**config.mk**
```make
export PLATFORM = asap7
export DESIGN_NAME = uart_tx_fsm
export DESIGN_NICKNAME = d
export VERILOG_FILES = /design/src/rtl/uart_pkg.sv /design/src/rtl/uart_serializer.sv /design/src/rtl/uart_tx_fsm.sv
export SDC_FILE = /design/constraint.sdc
export NUM_CORES = 1
export LEC_CHECK = 0
export BUFFER_PORTS_ARGS = -buffer_cell BUFx4_ASAP7_75t_R
export CAP_MARGIN = 40
export CORE_MARGIN = 1
export CORE_UTILIZATION = 57
export CORNER = TC
export CTS_BUF_LIST = BUFx8_ASAP7_75t_R
export CTS_CLUSTER_DIAMETER = 25
export CTS_CLUSTER_SIZE = 20
export DETAILED_ROUTE_END_ITERATION = 10
export GPL_ROUTABILITY_DRIVEN = 1
export PLACE_DENSITY_LB_ADDON = 0.3
export SLEW_MARGIN = 5
export SYNTH_ARGS = -nofsm -noshare
export SYNTH_HDL_FRONTEND = slang
export SYNTH_SLANG_ARGS = --single-unit
```
**constraint.sdc**
```tcl
# times in ps, capacitances in fF
create_clock -name clk -period 400 [get_ports clk]
set_clock_uncertainty 5 [all_clocks]
set_input_delay 20 -clock clk [delete_from_list [all_inputs] [get_ports clk]]
set_output_delay 20 -clock clk [all_outputs]
set_load 5 [all_outputs]
```
**src/rtl/uart_pkg.sv**
```systemverilog
// Shared definitions for the UART transmit path: FSM states, TX mux select
// codes and parity-type encoding.
package uart_pkg;

    typedef enum logic [2:0] {
        IDLE   = 3'd0,
        START  = 3'd1,
        DATA   = 3'd2,
        PARITY = 3'd3,
        STOP   = 3'd4
    } uart_tx_state_e;

    localparam logic [1:0] SEL_START = 2'b00;
    localparam logic [1:0] SEL_STOP  = 2'b01;
    localparam logic [1:0] SEL_DATA  = 2'b10;
    localparam logic [1:0] SEL_PAR   = 2'b11;

    localparam logic PAR_EVEN = 1'b0;
    localparam logic PAR_ODD  = 1'b1;

    // Line select seen by the TX mux while the FSM sits in a given state.
    function automatic logic [1:0] sel_decode(input uart_tx_state_e state);
        logic [1:0] sel;
        case (state)
            START:   sel = SEL_START;
            DATA:    sel = SEL_DATA;
            PARITY:  sel = SEL_PAR;
            STOP:    sel = SEL_STOP;
            IDLE:    sel = SEL_STOP;
            default: sel = SEL_STOP;
        endcase
        return sel;
    endfunction

endpackage

```
**src/rtl/uart_serializer.sv**
```systemverilog
// Load/shift register and bit counter; presents the payload LSB-first and
// flags the last data bit to the controlling FSM.
module uart_serializer #(
    parameter int DATA_WIDTH = 8
) (
    input  logic                  clk,
    input  logic                  rst_n,
    input  logic                  load,
    input  logic                  clear,
    input  logic                  shift,
    input  logic [DATA_WIDTH-1:0] load_data,
    output logic                  ser_data,
    output logic                  done
);

    localparam int CNT_W = (DATA_WIDTH > 1) ? $clog2(DATA_WIDTH) : 1;
    localparam logic [CNT_W-1:0] LAST_BIT = CNT_W'(DATA_WIDTH - 1);

    logic [DATA_WIDTH-1:0] shift_r;
    logic [CNT_W-1:0]      cnt_r;

    // Payload shift register: parallel load on accept, shift right per data bit.
    always_ff @(posedge clk or negedge rst_n) begin
        if (!rst_n) begin
            shift_r <= '0;
        end else if (load) begin
            shift_r <= load_data;
        end else if (shift) begin
            shift_r <= shift_r >> 1;
        end else begin
            shift_r <= shift_r;
        end
    end

    // Bit counter: zeroed before the data phase, advanced with every shift.
    always_ff @(posedge clk or negedge rst_n) begin
        if (!rst_n) begin
            cnt_r <= '0;
        end else if (load || clear) begin
            cnt_r <= '0;
        end else if (shift) begin
            cnt_r <= cnt_r + CNT_W'(1);
        end else begin
            cnt_r <= cnt_r;
        end
    end

    assign ser_data = shift_r[0];
    assign done     = (cnt_r == LAST_BIT);

endmodule

```
**src/rtl/uart_tx_fsm.sv**
```systemverilog
// UART transmit controller: accepts a byte on handshake, sequences
// start/data/parity/stop via mux_sel and supplies serial data and parity.
module uart_tx_fsm
    import uart_pkg::*;
#(
    parameter int DATA_WIDTH = 8
) (
    input  logic                  clk,
    input  logic                  rst_n,
    input  logic [DATA_WIDTH-1:0] p_data,
    input  logic                  data_valid,
    input  logic                  par_en,
    input  logic                  par_typ,
    output logic                  ser_data,
    output logic                  par_bit,
    output logic [1:0]            mux_sel,
    output logic                  busy
);

    uart_tx_state_e state_r;
    uart_tx_state_e state_s;
    logic           par_en_r;
    logic           par_bit_r;
    logic [1:0]     mux_sel_r;
    logic           busy_r;
    logic           accept_s;
    logic           clear_s;
    logic           shift_s;
    logic           done_s;

    function automatic logic calc_parity(input logic [DATA_WIDTH-1:0] data,
                                         input logic                  typ);
        logic p;
        if (typ == PAR_ODD) begin
            p = ~^data;
        end else begin
            p = ^data;
        end
        return p;
    endfunction

    uart_serializer #(
        .DATA_WIDTH (DATA_WIDTH)
    ) u_serializer (
        .clk       (clk),
        .rst_n     (rst_n),
        .load      (accept_s),
        .clear     (clear_s),
        .shift     (shift_s),
        .load_data (p_data),
        .ser_data  (ser_data),
        .done      (done_s)
    );

    // Next-state and serializer control decode.
    always_comb begin
        state_s  = state_r;
        accept_s = 1'b0;
        clear_s  = 1'b0;
        shift_s  = 1'b0;
        case (state_r)
            IDLE: begin
                if (data_valid) begin
                    accept_s = 1'b1;
                    state_s  = START;
                end else begin
                    state_s  = IDLE;
                end
            end
            START: begin
                clear_s = 1'b1;
                state_s = DATA;
            end
            DATA: begin
                shift_s = 1'b1;
                if (done_s) begin
                    state_s = par_en_r ? PARITY : STOP;
                end else begin
                    state_s = DATA;
                end
            end
            PARITY:  state_s = STOP;
            STOP:    state_s = IDLE;
            default: state_s = IDLE;
        endcase
    end

    // State register; outputs are decoded from the next state so they line up
    // with the state register while coming straight out of flops.
    always_ff @(posedge clk or negedge rst_n) begin
        if (!rst_n) begin
            state_r   <= IDLE;
            mux_sel_r <= SEL_STOP;
            busy_r    <= 1'b0;
        end else begin
            state_r   <= state_s;
            mux_sel_r <= sel_decode(state_s);
            busy_r    <= (state_s != IDLE);
        end
    end

    // Frame options captured on accept so mid-frame input changes are ignored.
    always_ff @(posedge clk or negedge rst_n) begin
        if (!rst_n) begin
            par_en_r  <= 1'b0;
            par_bit_r <= 1'b0;
        end else if (accept_s) begin
            par_en_r  <= par_en;
            par_bit_r <= calc_parity(p_data, par_typ);
        end else begin
            par_en_r  <= par_en_r;
            par_bit_r <= par_bit_r;
        end
    end

    assign par_bit = par_bit_r;
    assign mux_sel = mux_sel_r;
    assign busy    = busy_r;

endmodule

```
Yosys cells after proc, flatten, opt, wreduce, memory -nomap -nowiden --
Cells that the tools add are included. W data, S select, Z words.
Storage, ports and cells: register bits after elaboration 19, latch bits 0, RAM bits 0, ROM bits 0, bits of input ports 13, output and inout bits 5, logic and storage cells 36, memories kept 0
Cells by class: add/sub/neg operators 1, $mul 0, div/mod/pow operators 0, magnitude comparators 0, equal/unequal tests 7, shifts and indexed selects 0, multiplexer cells 14, bitwise gates (word level) 0, reductions and logical operators 7
Operator list (count):
- $mux W8 | 2
- $eq A3 B2 Y1 const B | 4
- $mux W3 | 4
- $pmux W3 S4 | 1
- $reduce_xnor A8 Y1 | 1
- $reduce_xor A8 Y1 | 1
- $eq A3 B1 Y1 const B | 2
- $mux W1 | 6
- $pmux W2 S3 | 1
- $reduce_bool A2 Y1 | 2
- $add A3 B1 Y3 const B | 1
- $eq A3 B3 Y1 const B | 1
- $logic_not A3 Y1 | 1
- $reduce_bool A3 Y1 | 1
- $logic_or A1 B1 Y1 | 1

Depth between registers and ports, before layout --
Gate-level depths: netlist of run 1.
depth after elaboration 5, gate-level depth with buffers 7

Cells and area by module --
From an unflattened synthesis of run 1, not the netlist that was laid out.
Unflattened totals: cell total of the unflattened synthesis 101, area, all modules 14.624 um^2
By module, submodules not included:
- uart_serializer | times used 1, cells each 59, area an instance 8.515 um^2
- uart_tx_fsm | times used 1, cells each 42, area an instance 6.109 um^2

Least setup slack after synthesis of run 1 --
OpenSTA, ideal clock, no wires.
kind flip-flop to flip-flop, start point reg state_r[0], end point reg u_serializer.cnt_r[2], library setup time 19.6 ps, arrival time 215.4 ps, required time 375.4 ps, slack 159.9 ps, cell stages (with the launch flop) 7, buffers on the path 1, clock period less this slack 240.1 ps, cell sequence DFFASRHQNx1 > INVx1 > OR3x1 > BUFx6f > OR3x1 > NAND2x1 > OA211x2
On the way: cells in the longest elaborated chain, start to end 4
Ends and longest elaborated chain:
- start, declared | RTL line uart_tx_fsm.sv:20 | uart_tx_state_e state_r;
- start signal, assigned | RTL line uart_tx_fsm.sv:96 | state_r <= state_s;
- $eq A3 B1 Y1 or $logic_not A3 Y1 (tied branches) | RTL line uart_tx_fsm.sv:61 | case (state_r)
- $mux W1 | RTL line uart_tx_fsm.sv:61
- $logic_or A1 B1 Y1 | RTL line uart_serializer.sv:39 | end else if (load || clear) begin
- $mux W3 or $reduce_bool A2 Y1 (tied branches)
- end signal, assigned | RTL line uart_serializer.sv:42 | cnt_r <= cnt_r + CNT_W'(1);
- end signal, assigned | RTL line uart_serializer.sv:44 | cnt_r <= cnt_r;
- end, declared | RTL line uart_serializer.sv:20 | logic [CNT_W-1:0] cnt_r;
Parallel ways exist; a longest one is shown, timed or not. A chain may end at the register's enable or synchronous reset.

Final worst setup path of run 1 --
start point reg state_r[2], end point reg u_serializer.shift_r[1]
On the way: cells in the longest elaborated chain, start to end 3
Ends and longest elaborated chain:
- $eq A3 B2 Y1 or $logic_not A3 Y1 (tied branches) | RTL line uart_tx_fsm.sv:61
- $mux W1 | RTL line uart_tx_fsm.sv:61
- $reduce_bool A2 Y1 (no source line) or $mux W8 (tied branches)
- end signal, assigned | RTL line uart_serializer.sv:27 | shift_r <= load_data;
- end signal, assigned | RTL line uart_serializer.sv:29 | shift_r <= shift_r >> 1;
- end signal, assigned | RTL line uart_serializer.sv:31 | shift_r <= shift_r;
- end, declared | RTL line uart_serializer.sv:19 | logic [DATA_WIDTH-1:0] shift_r;
Parallel ways exist; a longest one is shown, timed or not.

==> results of run 1 <==
## layer usage
metal	routed length [um]	vias up	global-route usage, %
M1	-	370	-
M2	87	558	13.85
M3	126	57	13.71
M4	17	17	1.920
M5	12	0	2.730
M6	0	0	0
M7	0	-	0
## kinds of logic after synthesis
group / count (synthesis)
xor gates and xnor gates: 9
and+or+nand+nor: 30
DFF: 18
AOI/OAI and AO/OA: 24
other: 1
buffers and inverters: 18
## through the flow
step / utilization [%] / area [um^2] / setup slack [ps] / hold slack [ps] / instances
after floorplan: - / 15.69 / 159.9 / -11.67 / 117
after global placement: 71.87 / 17.73 / 134.4 / 23.69 / 164
after detailed placement: 71.87 / 17.73 / 131.9 / 24.00 / 164
after CTS: 75.30 / 18.57 / 131.7 / 3.514 / 170
after global routing: 75.30 / 18.57 / 122.0 / 3.066 / 170
final: 75.30 / 18.57 / 128.6 / 3.111 / 170
## flip-flops by register name, indices dropped and copies added, names as in the netlist
name and flops:
busy 1, mux_sel 1, par_bit 1, par_en_r 1, state_r 3, u_serializer.cnt_r 3
u_serializer.shift_r 8
## worst min-delay path by stage
stage	to	slack (ps)	depth (start not counted)
floorplan	mux_sel[0]	-12	0
global placement	par_bit	24	1
detailed placement	par_bit	24	1
CTS	u_serializer.shift_r[7]	4	2
global route	u_serializer.shift_r[7]	3	2
finish	u_serializer.shift_r[7]	3	2
## where the power goes
part	switching, mW	internal, mW
Sequential	0.0221	0.0870
Combinational	0.0718	0.0715
Clock	0.0171	0.0338
Total	0.111	0.192
## area by class of cell
class / instances / area (um^2)
tie: 18 / 0.7873
fill: 116 / 6.094
tap: 36 / 1.050
inverter: 12 / 0.5832
clock buffer: 4 / 0.6998
multi-input combinational: 63 / 6.751
sequential: 18 / 6.823
timing repair buffer: 19 / 1.881
## placed cells by master (no fill, tap or decap), types with 2 or more instances in the layout
cell,n
AND2x2,6
AND3x1,3
AO21x1,6
AOI21x1,5
BUFx2,2
BUFx4,17
BUFx8,4
DFFASRHQNx1,18
INVx1,10
INVx3,2
NAND2x1,13
NOR2x1,3
OA211x2,8
OAI21x1,2
OR3x1,3
TIEHIx1,18
XNOR2x1,2
XNOR2x2,4
XOR2x2,3
==> out/metrics.cfg, run 1 <==
[setup_path]
r2r.worst_path.cells = 5
cp_top_family = simple AND/OR/NAND/NOR gates
timing.rr.end = u_serializer.shift_r[1]
worst-path-stages = 5
crit_chain = AND4x2 -> INVx3 -> NAND2x1 -> OA211x2 -> AO21x1
required_ps = 422
cp-end-kind = register
regToRegStartpoint = state_r[2]
criticalPathCategory = register to register
cp-start-kind = register
rrSetupSlack_ps = 129
cp_max_fo = 17
critPathBufInv = 1
arrival_ps = 293
crit_start = state_r[2]
worstSetupEndpoint = u_serializer.shift_r[1]
slowest_stage = DFFASRHQNx1
slowest_delay_ps = 87

[logic_synthesis]
yosys-top-cells-count = DFFASRHQNx1 (18), NAND2x1 (13), INVx1 (10)
synth_xor_area_share_pct = 9.854
ys_warn_count = 1
synth-seq-cells = 18
syn_avg_cell_area_um2 = 0.1494
yosysTopAreaCellShare_pct = 45.66
synth_comb_area_leader = simple AND/OR/NAND/NOR gates
synthAdderAreaFrac_pct = 0
syn_inst = 100
synth_compound_area_share_pct = 17.46
synth_cell_types = 24
yosys-top-cells-area = DFFASRHQNx1 (46%), NAND2x1 (7.6%), OA211x2 (6.2%)
synth.cell_area_um2 = 14.94
ys_seq_area_share_pct = 45.66
synth_top_area_cell = DFFASRHQNx1
yosysMostFrequentCell = DFFASRHQNx1
ys.flop_type = DFFASRHQNx1
yosys.area_share.simple_pct = 17.85
async_reset_ff_share_pct = 100.0

[timing]
setup_violations = 0
rsz0062_at_grt = false
final_max_slew_viol_count = 0
fin_crit_ps = 271.4
tightest_slew_ps = 82.03
fmax_ghz = 3.684
hold_violations = 0
setup_tns_ps = 0
slew_headroom_pct = 74.37
fin_crit_sh_pct = 67.86

[floorplan]
start_util_pct = 60.58
ios = 18
fp-row-count = 18
fp.dieW_um = 7.120
coreArea_um2 = 24.67
dieArea_um2 = 50.69
die_h_um = 7.120

[place]
port_buffers = 17
dp_hpwl_um = 188.6
gp_congestion = 0.4683

[drt]
initialDrtViolationCount = 27
first_pass_iters = 2
vias = 1002
drc = 0
wl_per_cell_um = 1.429
ant_nets = 0
viasPerCell = 5.894
drt-total-wl_um = 243

[min_path]
hp-start = p_data[7]
hold_path_class = input port to register

[cells_and_area]
diodes = 0
drive_gt1_share_pct = 36.57
synthToLayoutAreaGrowth_pct = 24.30
fin_nets = 148

[clocking]
htreeDepth = 1
ctsHoldBuffers = 2
cts_tree = built
postCtsSetupBuffers = 0
numCtsBuffers = 3
post_cts_resize_count = 0
clkLatencyLatePin_ps = 44
cts.path.max_buffers = 2
cts.sinks = 18
path_clk_slew_ps = 14
root_buffer = BUFx8

[power]
power_density_mw_per_mm2 = 16340
vdd_ir_drop_max_v = 0.007399
power_mw = 0.3034
p_leak_nw = 12.04

[grt]
grt_pass1_vias = 965
grt_use_total_pct = 6.615
grt_max_degree = 19
grt-ovfl-total = 0
grt_pass1_wl_um = 427

[job]
maxCapViolations = 0

[outcome]
outcome = finished, final reports clean

No activity file was read; power rests on OpenSTA's default activity.
==> run 2: changes to the inputs <==
- clock period: 400 -> 265 ps (I/O delays scaled with it)
==> run 2 against run 1 <==
Net effect: fmax increased by 14%; highest routed layer unchanged; non-clock buffer count increased by 7; critical path depth increased by 1; final cell count increased by 4.1%; via count unchanged; worst setup slack got worse by 100 ps; first-iteration DRC count increased by 48%; combinational power increased by 65%; sequential share of layout area decreased by 1.1 points; sequential power increased by 46%; routed wire length increased by 1.2%.
==> out/metrics.cfg, run 2 (synthesis gave the netlist of run 1 again) <==
[drt]
first_pass_iters = 2
initialDrtViolationCount = 40
wl_m4_um = 23
drt-m2-wl_um = 83
vias = 1002
viasPerCell = 5.661
drc = 0
route.m3.wl_um = 125
ant_nets = 0
drt-total-wl_um = 246
wl_per_cell_um = 1.390

[timing]
slew_headroom_pct = 74.08
setup_violations = 0
fin_crit_sh_pct = 89.58
fin_crit_ps = 237.4
hold_violations = 0
final_max_slew_viol_count = 0
tightest_slew_ps = 82.93
whs_ps = 1.706
rsz0062_at_grt = false
setup_tns_ps = 0
fmax_ghz = 4.213

[cells_and_area]
layout_common_cells = DFFASRHQNx1 (18), TIEHIx1 (18), BUFx4 (17), NAND2x1 (13), INVx1 (10)
fillers = 103
fin_nets = 155
drive_gt1_share_pct = 39.72
regMostFlops = u_serializer.shift_r
synthToLayoutAreaGrowth_pct = 28.20
largest_register_ffs = 8
layout_top_registers = u_serializer.shift_r (8), state_r (3), u_serializer.cnt_r (3)
diodes = 0

[min_path]
hold_path_class = input port to register
hp-start = data_valid
holdPathStages = 3
min_to = mux_sel[0]

[grt]
grt_pass1_wl_um = 422
grt-ovfl-total = 0
grt_max_degree = 19
grt_pass1_vias = 989
grt_use_total_pct = 6.688

[setup_path]
cp_top_family = flip-flops
rrSetupSlack_ps = 28
cp-start-kind = register
criticalPathCategory = register to register
crit_chain = INVx1 -> OR3x1 -> BUFx3 -> NAND2x1 -> OA211x2 -> AO21x2
regToRegStartpoint = state_r[0]
r2r.worst_path.cells = 6
timing.rr.end = u_serializer.shift_r[0]
cp_max_fo = 5
slowest_stage = DFFASRHQNx1
slowest_delay_ps = 66
arrival_ps = 260
required_ps = 287
critPathBufInv = 2
cp-end-kind = register

[clocking]
post_cts_resize_count = 0
ctsHoldBuffers = 4
cts_tree = built
htreeDepth = 1
postCtsSetupBuffers = 0
root_buffer = BUFx8
numCtsBuffers = 3
cts.sinks = 18
clkLatencyLatePin_ps = 44
cts.path.max_buffers = 2
path_clk_slew_ps = 14

[place]
gp_congestion = 0.4899
port_buffers = 17
dp_hpwl_um = 195.4

[floorplan]
ios = 18
fp.dieW_um = 7.120
coreArea_um2 = 24.67
fp-row-count = 18
start_util_pct = 60.58
die_h_um = 7.120
dieArea_um2 = 50.69

[power]
p_leak_nw = 12.86
power_mw = 0.4712
power_density_mw_per_mm2 = 24600
vdd_ir_drop_max_v = 0.01243

[job]
maxCapViolations = 0

[outcome]
outcome = finished, final reports clean

## run 2: cell count changes in the layout (fill, tap and decap cells not counted)
cell / before / now
BUFx3: 0 / 5
BUFx2: 2 / 4
## run 2: layout make-up
type / instances / area (um^2) / area share (%)
tap: 36 / 1.050 / 5.479
tie: 18 / 0.7873 / 4.110
inverter: 12 / 0.5832 / 3.044
timing repair buffer: 26 / 2.464 / 12.86
multi-input combinational: 63 / 6.751 / 35.24
clock buffer: 4 / 0.6998 / 3.653
sequential: 18 / 6.823 / 35.62
## run 2: worst max path at each step
stage,slack [ps],depth (start not counted),start,to
2_1_floorplan,25,6,state_r[0],u_serializer.cnt_r[2]
3_5_place_dp,28,5,state_r[2],u_serializer.shift_r[4]
3_3_place_gp,29,5,state_r[2],u_serializer.shift_r[4]
6_report,28,6,state_r[0],u_serializer.shift_r[0]
5_1_grt,20,6,state_r[0],u_serializer.shift_r[0]
4_1_cts,28,6,state_r[0],u_serializer.shift_r[0]
## run 2: through the flow
step	instance area, um^2	setup WS [ps]	cells	utilization, %
finish	19.16	27.62	177	77.66
global route	19.16	20.41	177	77.66
global placement	18.17	29.47	169	73.64
floorplan	15.69	24.90	117	-
CTS	19.16	28.42	177	77.66
detailed placement	18.17	27.81	169	73.64
## run 2: report_power, final
| group | switching (mW) | leakage, nW | internal, mW | total (mW) |
|---|---|---|---|---|
| Combinational | 0.117 | 8.83 | 0.119 | 0.236 |
| Clock | 0.0259 | 0.955 | 0.0510 | 0.0770 |
| Sequential | 0.0272 | 3.07 | 0.131 | 0.159 |
## run 2: metal layers
| layer | vias up | share of wire (%) | track usage (%) |
|---|---|---|---|
| M4 | 16 | 9.3 | 2.003 |
| M2 | 536 | 34 | 14.15 |
| M7 | - | 0 | 0 |
| M5 | 0 | 5.3 | 3.584 |
| M6 | 0 | 0 | 0 |
| M3 | 67 | 51 | 13.08 |
| M1 | 383 | - | - |
## run 2: tightest hold or removal path: cells and delay by family
kind                   cells  cell delay, ps
buffers and inverters      1              21
AOI/OAI and AO/OA          2              29
==> run 3: changes to the inputs <==
- PLACE_DENSITY: unset -> 0.81
- PLACE_DENSITY_LB_ADDON: 0.3 -> unset
==> run 3 against run 2 <==
Net effect: core utilization shrank 0.35 points; critical path type unchanged; combinational power shrank 2%; global-route usage is essentially flat; critical path depth shrank 1; hold slack gained 0.41 ps; sequential share of layout area grew 0.16 points; routed wire length shrank 2.4%; register-to-register slack lost 6 ps; via count shrank 3.7%; sequential power is essentially flat.
==> out/metrics.cfg, run 3 (synthesis gave the netlist of run 1 again) <==
[outcome]
outcome = finished, final reports clean

[timing]
tightest_slew_ps = 79.44
setup_violations = 0
final_max_slew_viol_count = 0
rsz0062_at_grt = false
fin_crit_ps = 242.9
slew_headroom_pct = 75.18
fin_crit_sh_pct = 91.66
setup_tns_ps = 0
whs_ps = 2.112
fmax_ghz = 4.117
hold_violations = 0

[cells_and_area]
regMostFlops = u_serializer.shift_r
synthToLayoutAreaGrowth_pct = 27.61
fillers = 126
largest_register_ffs = 8
layout_common_cells = DFFASRHQNx1 (18), TIEHIx1 (18), BUFx4 (17), NAND2x1 (13), INVx1 (10)
fin_nets = 154
drive_gt1_share_pct = 39.29
layout_top_registers = u_serializer.shift_r (8), state_r (3), u_serializer.cnt_r (3)
postLayoutCellArea_um2 = 19.07
diodes = 0

[setup_path]
cp-start-kind = register
cp-end-kind = register
required_ps = 287
arrival_ps = 265
criticalPathCategory = register to register
cp_max_fo = 13

[clocking]
numCtsBuffers = 3
cts.path.max_buffers = 2
root_buffer = BUFx8
clkLatencyLatePin_ps = 44
cts_tree = built
path_clk_slew_ps = 14
post_cts_resize_count = 0
cts.sinks = 18
htreeDepth = 1

[power]
power_mw = 0.4675
vdd_ir_drop_max_v = 0.01104
p_leak_nw = 12.73
power_density_mw_per_mm2 = 24510

[floorplan]
fp.dieW_um = 7.120
fp-row-count = 18
ios = 18
dieArea_um2 = 50.69
die_h_um = 7.120
coreArea_um2 = 24.67
start_util_pct = 60.58

[grt]
grt_max_degree = 19
grt_pass1_vias = 1000
grt-ovfl-total = 0
grt_pass1_wl_um = 430
grt_use_total_pct = 6.733

[place]
dp_hpwl_um = 187.3
gp_congestion = 0.4907
place_area_um2 = 18.08
port_buffers = 17

[drt]
ant_nets = 0
drc = 0
initialDrtViolationCount = 30
first_pass_iters = 4
wl_per_cell_um = 1.364
drt-total-wl_um = 240
vias = 965
viasPerCell = 5.483

[min_path]
hold_path_class = input port to register

[job]
maxCapViolations = 0

## run 3: cell count changes in the layout (fill, tap and decap cells not counted)
cell / before / now
BUFx3: 5 / 4
## run 3: power by group
part	total (mW)	internal [mW]	switching (mW)
Clock	0.0767	0.0510	0.0256
Sequential	0.159	0.131	0.0277
Combinational	0.232	0.117	0.115
## run 3: path summary, 6_finish.rpt
kind,startpoint,end,slack (ps),depth (start not counted)
max,state_r[0],u_serializer.shift_r[1],22,5
min,data_valid,mux_sel[0],2,3
max reg2reg,state_r[0],u_serializer.shift_r[1],22,5
min reg2reg,u_serializer.shift_r[5],u_serializer.shift_r[5],53,1
max in group asynchronous,rst_n,mux_sel[0],201,3
min in group asynchronous,rst_n,par_bit,8,3
## run 3: layout make-up
class	count	area, um^2	area share, %
sequential	18	6.823	35.78
multi-input combinational	63	6.751	35.40
tap	36	1.050	5.505
timing repair buffer	25	2.377	12.46
inverter	12	0.5832	3.058
tie	18	0.7873	4.128
clock buffer	4	0.6998	3.670
## run 3: critical path, stage by stage, from the launching register on
cell and delay, ps:
DFFASRHQNx1 75, AND4x2 71, INVx3 18, NAND2x1 12
OA211x2 27, AO21x1 15
## run 3: routing by layer
layer,part of all wire (%),routed length [um],global-route usage (%)
M7,0,0,0
M6,0,0,0
M5,3.3,8,2.304
M4,9.2,22,2.588
M3,52,125,13.90
M2,35,83,14.01
## run 3: repair_timing
item                      in CTS  in global routing
setup buffers                  0                  0
hold endpoints to repair      20                  0
hold buffers                   4                  0
## run 3: per-stage QoR
stage               utilization [%]  instances  setup WS, ps
floorplan                         -        117         24.90
global placement              73.29        168         25.33
detailed placement            73.29        168         20.47
CTS                           77.31        176         22.52
global route                  77.31        176         14.49
finish                        77.31        176         22.10
